<file path="config.mk">
export PLATFORM = asap7
export DESIGN_NAME = apb_master_flat
export DESIGN_NICKNAME = d
export VERILOG_FILES = /design/src/rtl/apb_master_if.sv /design/src/rtl/apb_master.sv /design/src/flat_wrapper.sv
export SDC_FILE = /design/constraint.sdc
export NUM_CORES = 1
export LEC_CHECK = 0
export BUFFER_PORTS_ARGS = -buffer_cell BUFx4_ASAP7_75t_R
export CORE_UTILIZATION = 32
export CORNER = TC
export DETAILED_ROUTE_END_ITERATION = 12
export GPL_ROUTABILITY_DRIVEN = 0
export GPL_TIMING_DRIVEN = 0
export REMOVE_ABC_BUFFERS = 1
export SLEW_MARGIN = 20
export SYNTH_ARGS = -nofsm -noshare
export SYNTH_HDL_FRONTEND = slang
export SYNTH_SLANG_ARGS = --single-unit
</file>
<file path="constraint.sdc">
# times in ps, capacitances in fF
create_clock -name PCLK -period 225 [get_ports PCLK]
set_input_delay 45 -clock PCLK [delete_from_list [all_inputs] [get_ports PCLK]]
set_output_delay 45 -clock PCLK [all_outputs]
set_load 0.5 [all_outputs]
</file>
<file path="src/rtl/apb_master_if.sv">
// apb_master_if: command/response port plus APB bus signals
// for the apb_master requester.
interface apb_master_if #(
  parameter int DATAWIDTH = 32,
  parameter int ADDRWIDTH = 8
);
  logic                 cmd_valid;
  logic                 cmd_ready;
  logic                 cmd_write;
  logic [ADDRWIDTH-1:0] cmd_addr;
  logic [DATAWIDTH-1:0] cmd_wdata;
  logic                 rsp_valid;
  logic [DATAWIDTH-1:0] rsp_rdata;
  logic                 rsp_timeout;
  logic                 PSEL;
  logic                 PENABLE;
  logic                 PWRITE;
  logic [ADDRWIDTH-1:0] PADDR;
  logic [DATAWIDTH-1:0] PWDATA;
  logic [DATAWIDTH-1:0] PRDATA;
  logic                 PREADY;

  modport master (
    input  cmd_valid, cmd_write, cmd_addr, cmd_wdata,
    output cmd_ready,
    output rsp_valid, rsp_rdata, rsp_timeout,
    output PSEL, PENABLE, PWRITE, PADDR, PWDATA,
    input  PRDATA, PREADY
  );

  modport slave (
    output cmd_valid, cmd_write, cmd_addr, cmd_wdata,
    input  cmd_ready,
    input  rsp_valid, rsp_rdata, rsp_timeout,
    input  PSEL, PENABLE, PWRITE, PADDR, PWDATA,
    output PRDATA, PREADY
  );
endinterface

</file>
<file path="src/rtl/apb_master.sv">
// apb_master: valid/ready command port to APB requester
// with a bounded wait-state timeout.
module apb_master #(
  parameter int DATAWIDTH = 32,
  parameter int ADDRWIDTH = 8,
  parameter int TIMEOUT   = 16
) (
  input logic          PCLK,
  input logic          PRESETn,
  apb_master_if.master bus
);
  localparam int CW0 = $clog2(TIMEOUT + 1);
  localparam int CW  = (CW0 < 1) ? 1 : CW0;
  localparam int LIM = (TIMEOUT > 0) ? TIMEOUT - 1 : 0;
  localparam logic [CW-1:0] CLIM = CW'(LIM);
  localparam logic [CW-1:0] CMAX = '1;
  localparam bit TO_EN = (TIMEOUT > 0);

  typedef enum logic [1:0] {
    IDLE   = 2'd0,
    SETUP  = 2'd1,
    ACCESS = 2'd2
  } state_t;

  state_t               state_q, state_d;
  logic [CW-1:0]        cnt_q, cnt_d;
  logic                 psel_q, psel_d;
  logic                 pen_q, pen_d;
  logic                 pwr_q, pwr_d;
  logic [ADDRWIDTH-1:0] paddr_q, paddr_d;
  logic [DATAWIDTH-1:0] pwdata_q, pwdata_d;
  logic                 rv_q, rv_d;
  logic [DATAWIDTH-1:0] rd_q, rd_d;
  logic                 rto_q, rto_d;
  logic                 ready;

  assign ready = (state_q == IDLE) && PRESETn;

  always_comb begin
    state_d  = state_q;
    cnt_d    = cnt_q;
    psel_d   = psel_q;
    pen_d    = pen_q;
    pwr_d    = pwr_q;
    paddr_d  = paddr_q;
    pwdata_d = pwdata_q;
    rv_d     = 1'b0;
    rd_d     = rd_q;
    rto_d    = rto_q;
    unique case (state_q)
      IDLE: begin
        if (bus.cmd_valid && ready) begin
          paddr_d  = bus.cmd_addr;
          pwdata_d = bus.cmd_wdata;
          pwr_d    = bus.cmd_write;
          psel_d   = 1'b1;
          pen_d    = 1'b0;
          state_d  = SETUP;
        end
      end
      SETUP: begin
        pen_d   = 1'b1;
        cnt_d   = '0;
        state_d = ACCESS;
      end
      ACCESS: begin
        // success wins over a timeout landing on the same cycle
        if (bus.PREADY) begin
          psel_d  = 1'b0;
          pen_d   = 1'b0;
          rv_d    = 1'b1;
          rto_d   = 1'b0;
          rd_d    = pwr_q ? '0 : bus.PRDATA;
          state_d = IDLE;
        end else if (TO_EN && cnt_q == CLIM) begin
          psel_d  = 1'b0;
          pen_d   = 1'b0;
          rv_d    = 1'b1;
          rto_d   = 1'b1;
          rd_d    = '0;
          state_d = IDLE;
        end else if (cnt_q != CMAX) begin
          cnt_d = cnt_q + 1'b1;
        end
      end
      default: begin
        psel_d  = 1'b0;
        pen_d   = 1'b0;
        state_d = IDLE;
      end
    endcase
  end

  always_ff @(posedge PCLK or negedge PRESETn) begin
    if (!PRESETn) begin
      state_q  <= IDLE;
      cnt_q    <= '0;
      psel_q   <= 1'b0;
      pen_q    <= 1'b0;
      pwr_q    <= 1'b0;
      paddr_q  <= '0;
      pwdata_q <= '0;
      rv_q     <= 1'b0;
      rd_q     <= '0;
      rto_q    <= 1'b0;
    end else begin
      state_q  <= state_d;
      cnt_q    <= cnt_d;
      psel_q   <= psel_d;
      pen_q    <= pen_d;
      pwr_q    <= pwr_d;
      paddr_q  <= paddr_d;
      pwdata_q <= pwdata_d;
      rv_q     <= rv_d;
      rd_q     <= rd_d;
      rto_q    <= rto_d;
    end
  end

  assign bus.cmd_ready   = ready;
  assign bus.PSEL        = psel_q;
  assign bus.PENABLE     = pen_q;
  assign bus.PWRITE      = pwr_q;
  assign bus.PADDR       = paddr_q;
  assign bus.PWDATA      = pwdata_q;
  assign bus.rsp_valid   = rv_q;
  assign bus.rsp_rdata   = rd_q;
  assign bus.rsp_timeout = rto_q;
endmodule

</file>
<file path="src/flat_wrapper.sv">
// flat-port wrapper written by rule: the top's interface ports become plain ports
module apb_master_flat 
#(
  parameter int DATAWIDTH = 32,
  parameter int ADDRWIDTH = 8,
  parameter int TIMEOUT   = 16
)
  (PCLK, PRESETn, bus_cmd_valid, bus_cmd_write, bus_cmd_addr, bus_cmd_wdata, bus_cmd_ready, bus_rsp_valid, bus_rsp_rdata, bus_rsp_timeout, bus_PSEL, bus_PENABLE, bus_PWRITE, bus_PADDR, bus_PWDATA, bus_PRDATA, bus_PREADY);
  apb_master_if #(.DATAWIDTH(DATAWIDTH), .ADDRWIDTH(ADDRWIDTH)) bus_i ();
  input logic PCLK;
  input logic PRESETn;
  input wire logic [$bits(bus_i.cmd_valid)-1:0] bus_cmd_valid;
  input wire logic [$bits(bus_i.cmd_write)-1:0] bus_cmd_write;
  input wire logic [$bits(bus_i.cmd_addr)-1:0] bus_cmd_addr;
  input wire logic [$bits(bus_i.cmd_wdata)-1:0] bus_cmd_wdata;
  output wire logic [$bits(bus_i.cmd_ready)-1:0] bus_cmd_ready;
  output wire logic [$bits(bus_i.rsp_valid)-1:0] bus_rsp_valid;
  output wire logic [$bits(bus_i.rsp_rdata)-1:0] bus_rsp_rdata;
  output wire logic [$bits(bus_i.rsp_timeout)-1:0] bus_rsp_timeout;
  output wire logic [$bits(bus_i.PSEL)-1:0] bus_PSEL;
  output wire logic [$bits(bus_i.PENABLE)-1:0] bus_PENABLE;
  output wire logic [$bits(bus_i.PWRITE)-1:0] bus_PWRITE;
  output wire logic [$bits(bus_i.PADDR)-1:0] bus_PADDR;
  output wire logic [$bits(bus_i.PWDATA)-1:0] bus_PWDATA;
  input wire logic [$bits(bus_i.PRDATA)-1:0] bus_PRDATA;
  input wire logic [$bits(bus_i.PREADY)-1:0] bus_PREADY;
  assign bus_i.cmd_valid = bus_cmd_valid;
  assign bus_i.cmd_write = bus_cmd_write;
  assign bus_i.cmd_addr = bus_cmd_addr;
  assign bus_i.cmd_wdata = bus_cmd_wdata;
  assign bus_cmd_ready = bus_i.cmd_ready;
  assign bus_rsp_valid = bus_i.rsp_valid;
  assign bus_rsp_rdata = bus_i.rsp_rdata;
  assign bus_rsp_timeout = bus_i.rsp_timeout;
  assign bus_PSEL = bus_i.PSEL;
  assign bus_PENABLE = bus_i.PENABLE;
  assign bus_PWRITE = bus_i.PWRITE;
  assign bus_PADDR = bus_i.PADDR;
  assign bus_PWDATA = bus_i.PWDATA;
  assign bus_i.PRDATA = bus_PRDATA;
  assign bus_i.PREADY = bus_PREADY;
  apb_master #(.DATAWIDTH(DATAWIDTH), .ADDRWIDTH(ADDRWIDTH), .TIMEOUT(TIMEOUT)) u_core (.PCLK(PCLK), .PRESETn(PRESETn), .bus(bus_i));
endmodule
</file>
## Yosys cells after proc, flatten, opt, wreduce, memory -nomap -nowiden

Index checks and enable logic that the tools add are counted.

| word-level totals | value |
|---|---|
| register bits | 84 |
| input port bits | 77 |
| output and inout bits | 78 |
| word-level logic and storage cells | 53 |

| cells by class | value |
|---|---|
| add/sub/neg operators | 1 |
| equality and inequality tests | 9 |
| muxes and demuxes | 22 |
| bitwise logic cells | 1 |
| reductions and logical operators | 10 |

Operator list:

| operator | count |
|---|---|
| two-way mux 32 bit | 3 |
| two-way mux 5 bit | 3 |
| one-hot mux 5 bit (2 select lines) | 1 |
| two-way mux 1 bit | 9 |
| two-way mux 2 bit | 3 |
| inequality test 2 bit (second input constant) | 3 |
| one-hot mux 1 bit (3 select lines) | 2 |
| one-hot mux 2 bit (3 select lines) | 1 |
| AND reduction 2 bit | 3 |
| adder 5 x 1 -> 5 bit (second input constant) | 1 |
| == test 5 x 4 -> 1 bit (second input constant) | 1 |
| inequality test 5 bit (second input constant) | 1 |
| AND reduction 4 bit | 1 |
| nonzero test 2 bit | 2 |
| inequality test 3 x 2 -> 1 bit (second input constant) | 1 |
| AND reduction 3 bit | 1 |
| == test 2 x 1 -> 1 bit (second input constant) | 1 |
| == test 2 bit (second input constant) | 1 |
| logical AND 1 bit | 2 |
| logical NOT 2 bit | 1 |
| inequality test 2 x 1 -> 1 bit (second input constant) | 1 |
| NOT 1 bit | 1 |

## Longest topological paths before layout

Gate-level depths: netlist (run 1).

| logic depth | value |
|---|---|
| depth in word-level cells | 5 |
| mapped depth | 6 |
| depth with buffers taken out | 3 |

## Worst setup path before layout (run 1)

OpenSTA, ideal clock, no wires.

| timing path | value |
|---|---|
| path type | register to register |
| start | register u_core.cnt_q[0] |
| end | register u_core.rd_q[0], in the netlist u_core.bus.rsp_rdata[0] |
| arrival time | 230.6 ps |
| required time | 216.3 ps |
| setup slack | -14.3 ps |
| stages on the path, launching flop included | 5 |
| buffers on the path | 1 |
| period minus slack after synthesis | 239.3 ps |
| cells stage by stage | DFFASRHQNx1 > OR4x1 > OR4x2 > BUFx6f > AO32x1 |

| on the way | value |
|---|---|
| cells in the longest elaborated chain, start to end | 3 |

Ends and longest elaborated chain:

| what | line | source |
|---|---|---|
| from (decl) | apb_master.sv:26 | `logic [CW-1:0] cnt_q, cnt_d;` |
| from (signal assigned) | apb_master.sv:108 | `cnt_q <= cnt_d;` |
| == test 5 x 4 -> 1 bit | apb_master.sv:75 | `end else if (TO_EN && cnt_q == CLIM) begin` |
| nonzero test 2 bit (no source line) | - |  |
| AND reduction 2 bit (no source line) | - |  |
| to (signal assigned) | apb_master.sv:115 | `rd_q <= rd_d;` |
| to (decl) | apb_master.sv:33 | `logic [DATAWIDTH-1:0] rd_q, rd_d;` |

No other way between the ends.
A chain may end at the register's enable or synchronous reset.

==> results of run 1 <==
## worst min-delay path by stage
stage	start	to	cells past startpoint
after floorplan	PRESETn	u_core.bus.PADDR[0]$_DFFE_PN0P_	0
after global placement	u_core.bus.rsp_timeout$_DFFE_PN0P_	u_core.bus.rsp_timeout$_DFFE_PN0P_	1
after detailed placement	u_core.cnt_q[4]$_DFFE_PN0P_	u_core.cnt_q[4]$_DFFE_PN0P_	1
after CTS	PRESETn	u_core.state_q[0]$_DFFE_PN0P_	2
after global routing	bus_PRDATA[25]	u_core.bus.rsp_rdata[25]$_DFFE_PN0P_	2
final	bus_cmd_wdata[16]	u_core.bus.PWDATA[16]$_DFFE_PN0P_	2
## cells by family after synthesis
logic type	after synthesis	synth area share, %
compound gates	85	17.2
buf+inv	103	10.7
flops	83	61.5
other cells	1	0.0855
simple gates	60	10.5
## worst max-delay path, stage by stage (launching register included)
cell	delay, ps
DFFASRHQNx1	76
BUFx6f	26
AND3x1	26
BUFx4f	18
## placed cells by master (no fill, tap or decap), types with 3 or more instances in the layout
master	count
BUFx3	31
NOR2x1	20
BUFx4f	18
AO32x1	32
NOR2x2	23
TIEHIx1	83
OR4x2	4
AO21x1	46
OR4x1	3
BUFx4	145
BUFx6f	11
BUFx12f	12
BUFx2	28
DFFASRHQNx1	83
INVx1	81
AND3x1	5
## metrics by stage
step / TNS, ps / setup WS (ps) / instances / hold WS [ps] / total power [mW]
after global routing: -1493 / -36.5 / 740 / 0.191 / 1.61
after floorplan: -12608 / -261 / 394 / 23.8 / 0.857
after global placement: -19293 / -382 / 640 / 58.6 / 1.15
after detailed placement: -8102 / -163 / 647 / 58.7 / 1.16
after CTS: -1076 / -30.3 / 689 / 1.16 / 1.49
final: -1184 / -29.8 / 740 / 5.06 / 1.55
## layer usage
layer	vias up	GRT usage [%]	share of wire [%]
M6	0	0	0
M5	0	2.44	3.2
M3	327	13.4	44
M2	2359	17.3	37
M1	1621	-	-
M4	54	4.71	16
M7	-	0	0
## power groups by stage
stage	Combinational [mW]	Clock (mW)	Sequential (mW)
floorplan	0.243	0	0.614
global placement	0.531	0	0.622
detailed placement	0.537	0	0.623
CTS	0.595	0.278	0.614
global route	0.700	0.292	0.614
finish	0.667	0.273	0.607
## sequential cells by signal (all words and copies together) (netlist names)
signal / flops
u_core.bus.PWDATA: 32
u_core.state_q: 1
u_core.bus.rsp_timeout: 1
u_core.bus.rsp_rdata: 32
u_core.bus.rsp_valid: 1
u_core.bus.PENABLE: 1
u_core.bus.PADDR: 8
u_core.bus.PSEL: 1
u_core.cnt_q: 5
u_core.bus.PWRITE: 1
## cell type report
class,count,share of cell area (%)
clock buffer,13,1.74
clock inverter,3,0.276
inverter,83,4.33
sequential,83,37.2
tie,83,4.29
timing repair buffer,234,30.0
tap,92,3.17
multi-input combinational,149,19.0
## what timing repair did
item,4_1_cts,5_1_grt
gates resized for setup,53,35
hold buffers,2,24
setup buffers,19,28
setup endpoints to repair,77,100
cloned,6,2
endpoints found under the hold margin,44,24
pin swaps,5,11
==> impl_results.md, run 1 <==
* HP Class: in2reg
* Die area at 214 µm²
* Gr ovfl total at 0
* Largest net degree at the start of global routing at 45
* Final wirelength at 1.37 mm
* Critical setup path kind: reg2out
* First-pass GRT wire length at 2.05 mm
* Hpwl dp at 883 µm
* Via/cell ratio at 5.89
* Fin worst setup slack at -29.8 ps
* CTS Buf Count at 9
* Power Dens Cells at 18,300 nW/µm²
* Final Hold Fails at 0
* Ant diodes at 0
* Combinational power share at 43.1%
* FF-to-FF setup slack at -29 ps
* Critical Path End: bus_cmd_ready
* Cell-internal power at 1.09 mW
* Synthesis-to-finish area growth at 65.2%
* M4 wire length at 217 µm
* Vias after detailed routing at 4,361
* FILL cells at 799
* Final net count at 720
* Commonest cells post-synth: DFFASRHQNx1 (83), INVx1 (81), AO21x1 (46)
* Sequential cell area fraction in the yosys report at 61.5%
* FF-to-FF path depth at 5
* Sequential Power Share at 39.3%
* Share of layout cells above drive strength 1 at 44.3%
* Worst setup path start: u_core.bus.PENABLE$_DFFE_PN0P_
* Die Y at 14.6 µm
* Reg clk slew, reported paths at 27 ps
* Average wire per standard cell at 1.85 µm
* Core Region at 156 µm²
* Overall routing resource usage at 7.61%
* Largest area contributor in the netlist: DFFASRHQNx1
* Slew of the pin with the lowest slew margin at 204 ps
* DRC Markers at 0
* Clk pwr share at 17.6%
* Register area at 31.5 µm²
* Pins Over Slew Limit at 0
* Static leakage at 66.8 nW
* Status: finished with violations
* Minimum clock period at 255 ps
* Fmax at 3930 MHz
* Count leader, synth: DFFASRHQNx1
* Final setup viols at 66
* Startpoint types: flop
* Switching fraction of total power at 29.3%
* Clk Latency, worst-skew pair at 64 ps
* Vias in the first global route at 3,922
* Post-Syn Instances at 332
* Placed Area at 72.4 µm²
* Yosys reg bits at 83
* Async SR Flop Fraction at 100%
* Clock Skews at 4.62 ps
* Footprint of the multi-input gates at 16.1 µm²
* Cell Rows at 46
* Number of port buffers at 154
* Failing checks: negative setup slack
* Syn Area/Cell at 0.154 µm²
* DRT Pass-1 Iters at 4
* Share of the synthesized area in the top cell type at 61.5%
* Main synth FF type: DFFASRHQNx1
* Initial DRC Count at 156
* Synth cell types at 24
* Deepest clock path buffer count at 2
* Top post-synthesis cells by area: DFFASRHQNx1 (61%), AO21x1 (7.9%), NOR2x1 (7.4%)
* Crit end category: output port
* Worst Path Max Fanout at 3
* CTS tree: done
* Starting Density at 32.7%
* Htree depth at 3
* Clock sink total at 83
* Max Cap Violations at 0
* Net load switching power at 453 µW
* RSZ-0062 raised after global routing: true
* RR Endpoint: u_core.bus.rsp_rdata[5]$_DFFE_PN0P_
* Yosys synthesis warning count at 1
* Final instance area at 84.5 µm²
* WP data arrival at 210 ps
* CTS Root Cell: BUFx4
* Reg2reg start: u_core.bus.PENABLE$_DFFE_PN0P_
* Critical path required time at 180 ps
* DIE WIDTH at 14.6 µm
* WL M3 at 597 µm
* # IOs at 155
* DRT M2 WL at 511 µm
* Post-DRT Antenna Nets at 0
* Max rail drop VDD at 3780 µV
* Relative max-transition margin at 36.2%
* Fin util at 54.1%
* Cell Area, Synth at 51.2 µm²
* Crit share post-route at 113%
(Power assumes the default switching activity.)
==> run 2: changes to the inputs <==
--- a/config.mk
+++ b/config.mk
@@ -11,6 +11,7 @@
 export DETAILED_ROUTE_END_ITERATION = 12
 export GPL_ROUTABILITY_DRIVEN = 0
 export GPL_TIMING_DRIVEN = 0
+export PLACE_DENSITY_LB_ADDON = 0.08
 export REMOVE_ABC_BUFFERS = 1
 export SLEW_MARGIN = 20
 export SYNTH_ARGS = -nofsm -noshare
==> run 2 against run 1 <==
Against the previous run:
- the run still ends with negative setup slack unresolved
- clock skew decreased by 1.1 ps
- combinational power is 3.6% lower
- cell count fell by 0.54%
- via count shrank 1.5%
- cell area shrank 0.31%
- largest cell class unchanged
- highest routed layer unchanged
==> impl_results.md, run 2 (synthesized netlist as in run 1, its figures left out) <==
* Status: finished with violations
* Failing checks: negative setup slack
* Commonest cells after routing, fill and taps aside: BUFx4 (147), DFFASRHQNx1 (83), TIEHIx1 (83)
* Clk pwr share at 17.6%
* Overall routing resource usage at 7.67%
* Via/cell ratio at 5.84
* Die Y at 14.6 µm
* WP data arrival at 312 ps
* # IOs at 155
* Htree depth at 3
* Cells after DPL at 648
* Reg clk slew, reported paths at 25 ps
* First-pass GRT wire length at 2.04 mm
* Relative max-transition margin at 58.9%
* Delay-heaviest family, CP: buffers and inverters
* RSZ-0062 raised after global routing: true
* DRT Pass-1 Iters at 4
* Cell mode on critical path: BUFx12f
* Combinational power share at 42.4%
* Critical path required time at 284 ps
* Minimum clock period at 253 ps
* Synthesis-to-finish area growth at 64.7%
* Hpwl dp at 834 µm
* Clock Skews at 3.49 ps
* FILL cells at 839
* Fmax at 3960 MHz
* Worst path max stage delay at 69 ps
* Crit-path cells: AND4x1, BUFx6f, BUFx12f, BUFx12f, BUFx12f, BUFx12f, NOR2x1, AO21x1
* Number of port buffers at 154
* Post-route insts no fill at 736
* Fin worst setup slack at -27.7 ps
* Cell-internal power at 1.07 mW
* Hold path cells at 2
* Pins Over Slew Limit at 0
* Max rail drop VDD at 4120 µV
* Deepest clock path buffer count at 2
* Max Cap Violations at 0
* Ant diodes at 0
* Startpoint types: flop
* Power Dens Cells at 18,000 nW/µm²
* Worst Path Max Fanout at 7
* Die area at 214 µm²
* Switching fraction of total power at 29.2%
* Crit-path slowest cell: DFFASRHQNx1
* Post-DRT Antenna Nets at 0
* Final setup viols at 68
* DIE WIDTH at 14.6 µm
* CTS Root Cell: BUFx4
* Crit end category: flop
* Crit path depth at 8
* Largest net degree at the start of global routing at 59
* Final Hold Fails at 0
* Clk Latency, worst-skew pair at 63 ps
* HP Class: in2reg
* Average wire per standard cell at 1.85 µm
* Static leakage at 66.9 nW
* Final wirelength at 1.36 mm
* Commonest non-fill, non-tap cell in the layout: BUFx4
* Bufs and invs on worst path at 5
* DRC Markers at 0
* Initial DRC Count at 96
* Vias after detailed routing at 4,296
* Starting Density at 32.7%
* CTS Buf Count at 9
* Share of layout cells above drive strength 1 at 42.7%
* Min Hold Slack at 5.35 ps
* Final net count at 716
* Core Region at 156 µm²
* FF-to-FF path depth at 8
* Crit share post-route at 112%
* Clock sink total at 83
* Cell Rows at 46
* CTS tree: done
* Vias in the first global route at 3,875
* Critical setup path kind: reg2reg
* Slew of the pin with the lowest slew margin at 132 ps
* Gr ovfl total at 0
* Sequential Power Share at 40.0%
* Net load switching power at 443 µW
==> run 2: cell types whose count changed in the layout (fill, tap and decap cells not counted), moves of 2 or more <==
cell	delta
BUFx3	-5
BUFx2	-3
BUFx6f	-6
NOR2x2	-5
BUFx4	+2
AND4x1	+2
BUFx8	+2
BUFx12f	+3
NOR2x1	+5
==> run 2: layout make-up <==
type,count,area (µm²),share of cell area [%]
flip-flops and latches,83,31.5,37.3
repair buffers,225,24.9,29.5
multi-input cells,154,16.3,19.3
inverters,83,3.67,4.36
tie cells,83,3.63,4.31
well taps,92,2.68,3.18
clock buffers,13,1.44,1.71
clock inverters,3,0.248,0.294
==> run 2: worst paths after layout <==
kind	from	to	slack, ps
min reg2reg	u_core.bus.rsp_timeout$_DFFE_PN0P_	u_core.bus.rsp_timeout$_DFFE_PN0P_	57
max reg2reg	u_core.bus.PENABLE$_DFFE_PN0P_	u_core.bus.PWDATA[29]$_DFFE_PN0P_	-28
max	u_core.bus.PENABLE$_DFFE_PN0P_	u_core.bus.PWDATA[29]$_DFFE_PN0P_	-28
min	bus_PRDATA[31]	u_core.bus.rsp_rdata[31]$_DFFE_PN0P_	5
min in group asynchronous	PRESETn	u_core.bus.rsp_rdata[11]$_DFFE_PN0P_	16
max in group asynchronous	PRESETn	u_core.bus.PWDATA[4]$_DFFE_PN0P_	161
==> run 2: stage by stage <==
stage | utilization [%] | power [mW] | instance area [µm²] | TNS (ps) | worst slack, ps
4_1_cts | 50.8 | 1.47 | 79.4 | -422 | -25.7
3_3_place_gp | 45.7 | 1.15 | 71.3 | -19746 | -392
6_report | 53.9 | 1.52 | 84.3 | -656 | -27.7
3_5_place_dp | 46.4 | 1.16 | 72.5 | -7723 | -159
5_1_grt | 53.9 | 1.58 | 84.3 | -1055 | -34.4
2_1_floorplan | - | 0.857 | 52.9 | -12608 | -261
==> run 2: worst register-to-register path: stages, from the launching register on <==
cell and delay (ps):
DFFASRHQNx1 69, AND4x1 42, BUFx6f 22, BUFx12f 18, BUFx12f 19, BUFx12f 20, BUFx12f 21, NOR2x1 14
AO21x1 23
==> run 2: what timing repair did <==
| item | CTS | global route |
|---|---|---|
| hold endpoints to repair | 58 | 21 |
| pin swaps | 35 | 7 |
| hold buffers | 3 | 21 |
| endpoints found under the setup margin | 72 | 84 |
| cloned | 12 | 1 |
| setup buffers | 18 | 20 |
==> run 2: routing by layer <==
layer	GRT usage [%]	routed length [µm]
M7	0	0
M6	0	0
M4	4.19	175
M5	3.18	63
M3	13.7	609
M2	17.0	513
==> run 2: power groups by stage <==
stage                     sequential, mW  clock, mW  combinational [mW]
after global placement             0.621          0               0.530
after global routing               0.614      0.290               0.675
after detailed placement           0.622          0               0.536
after CTS                          0.610      0.275               0.589
after floorplan                    0.614          0               0.243
final                              0.607      0.267               0.643
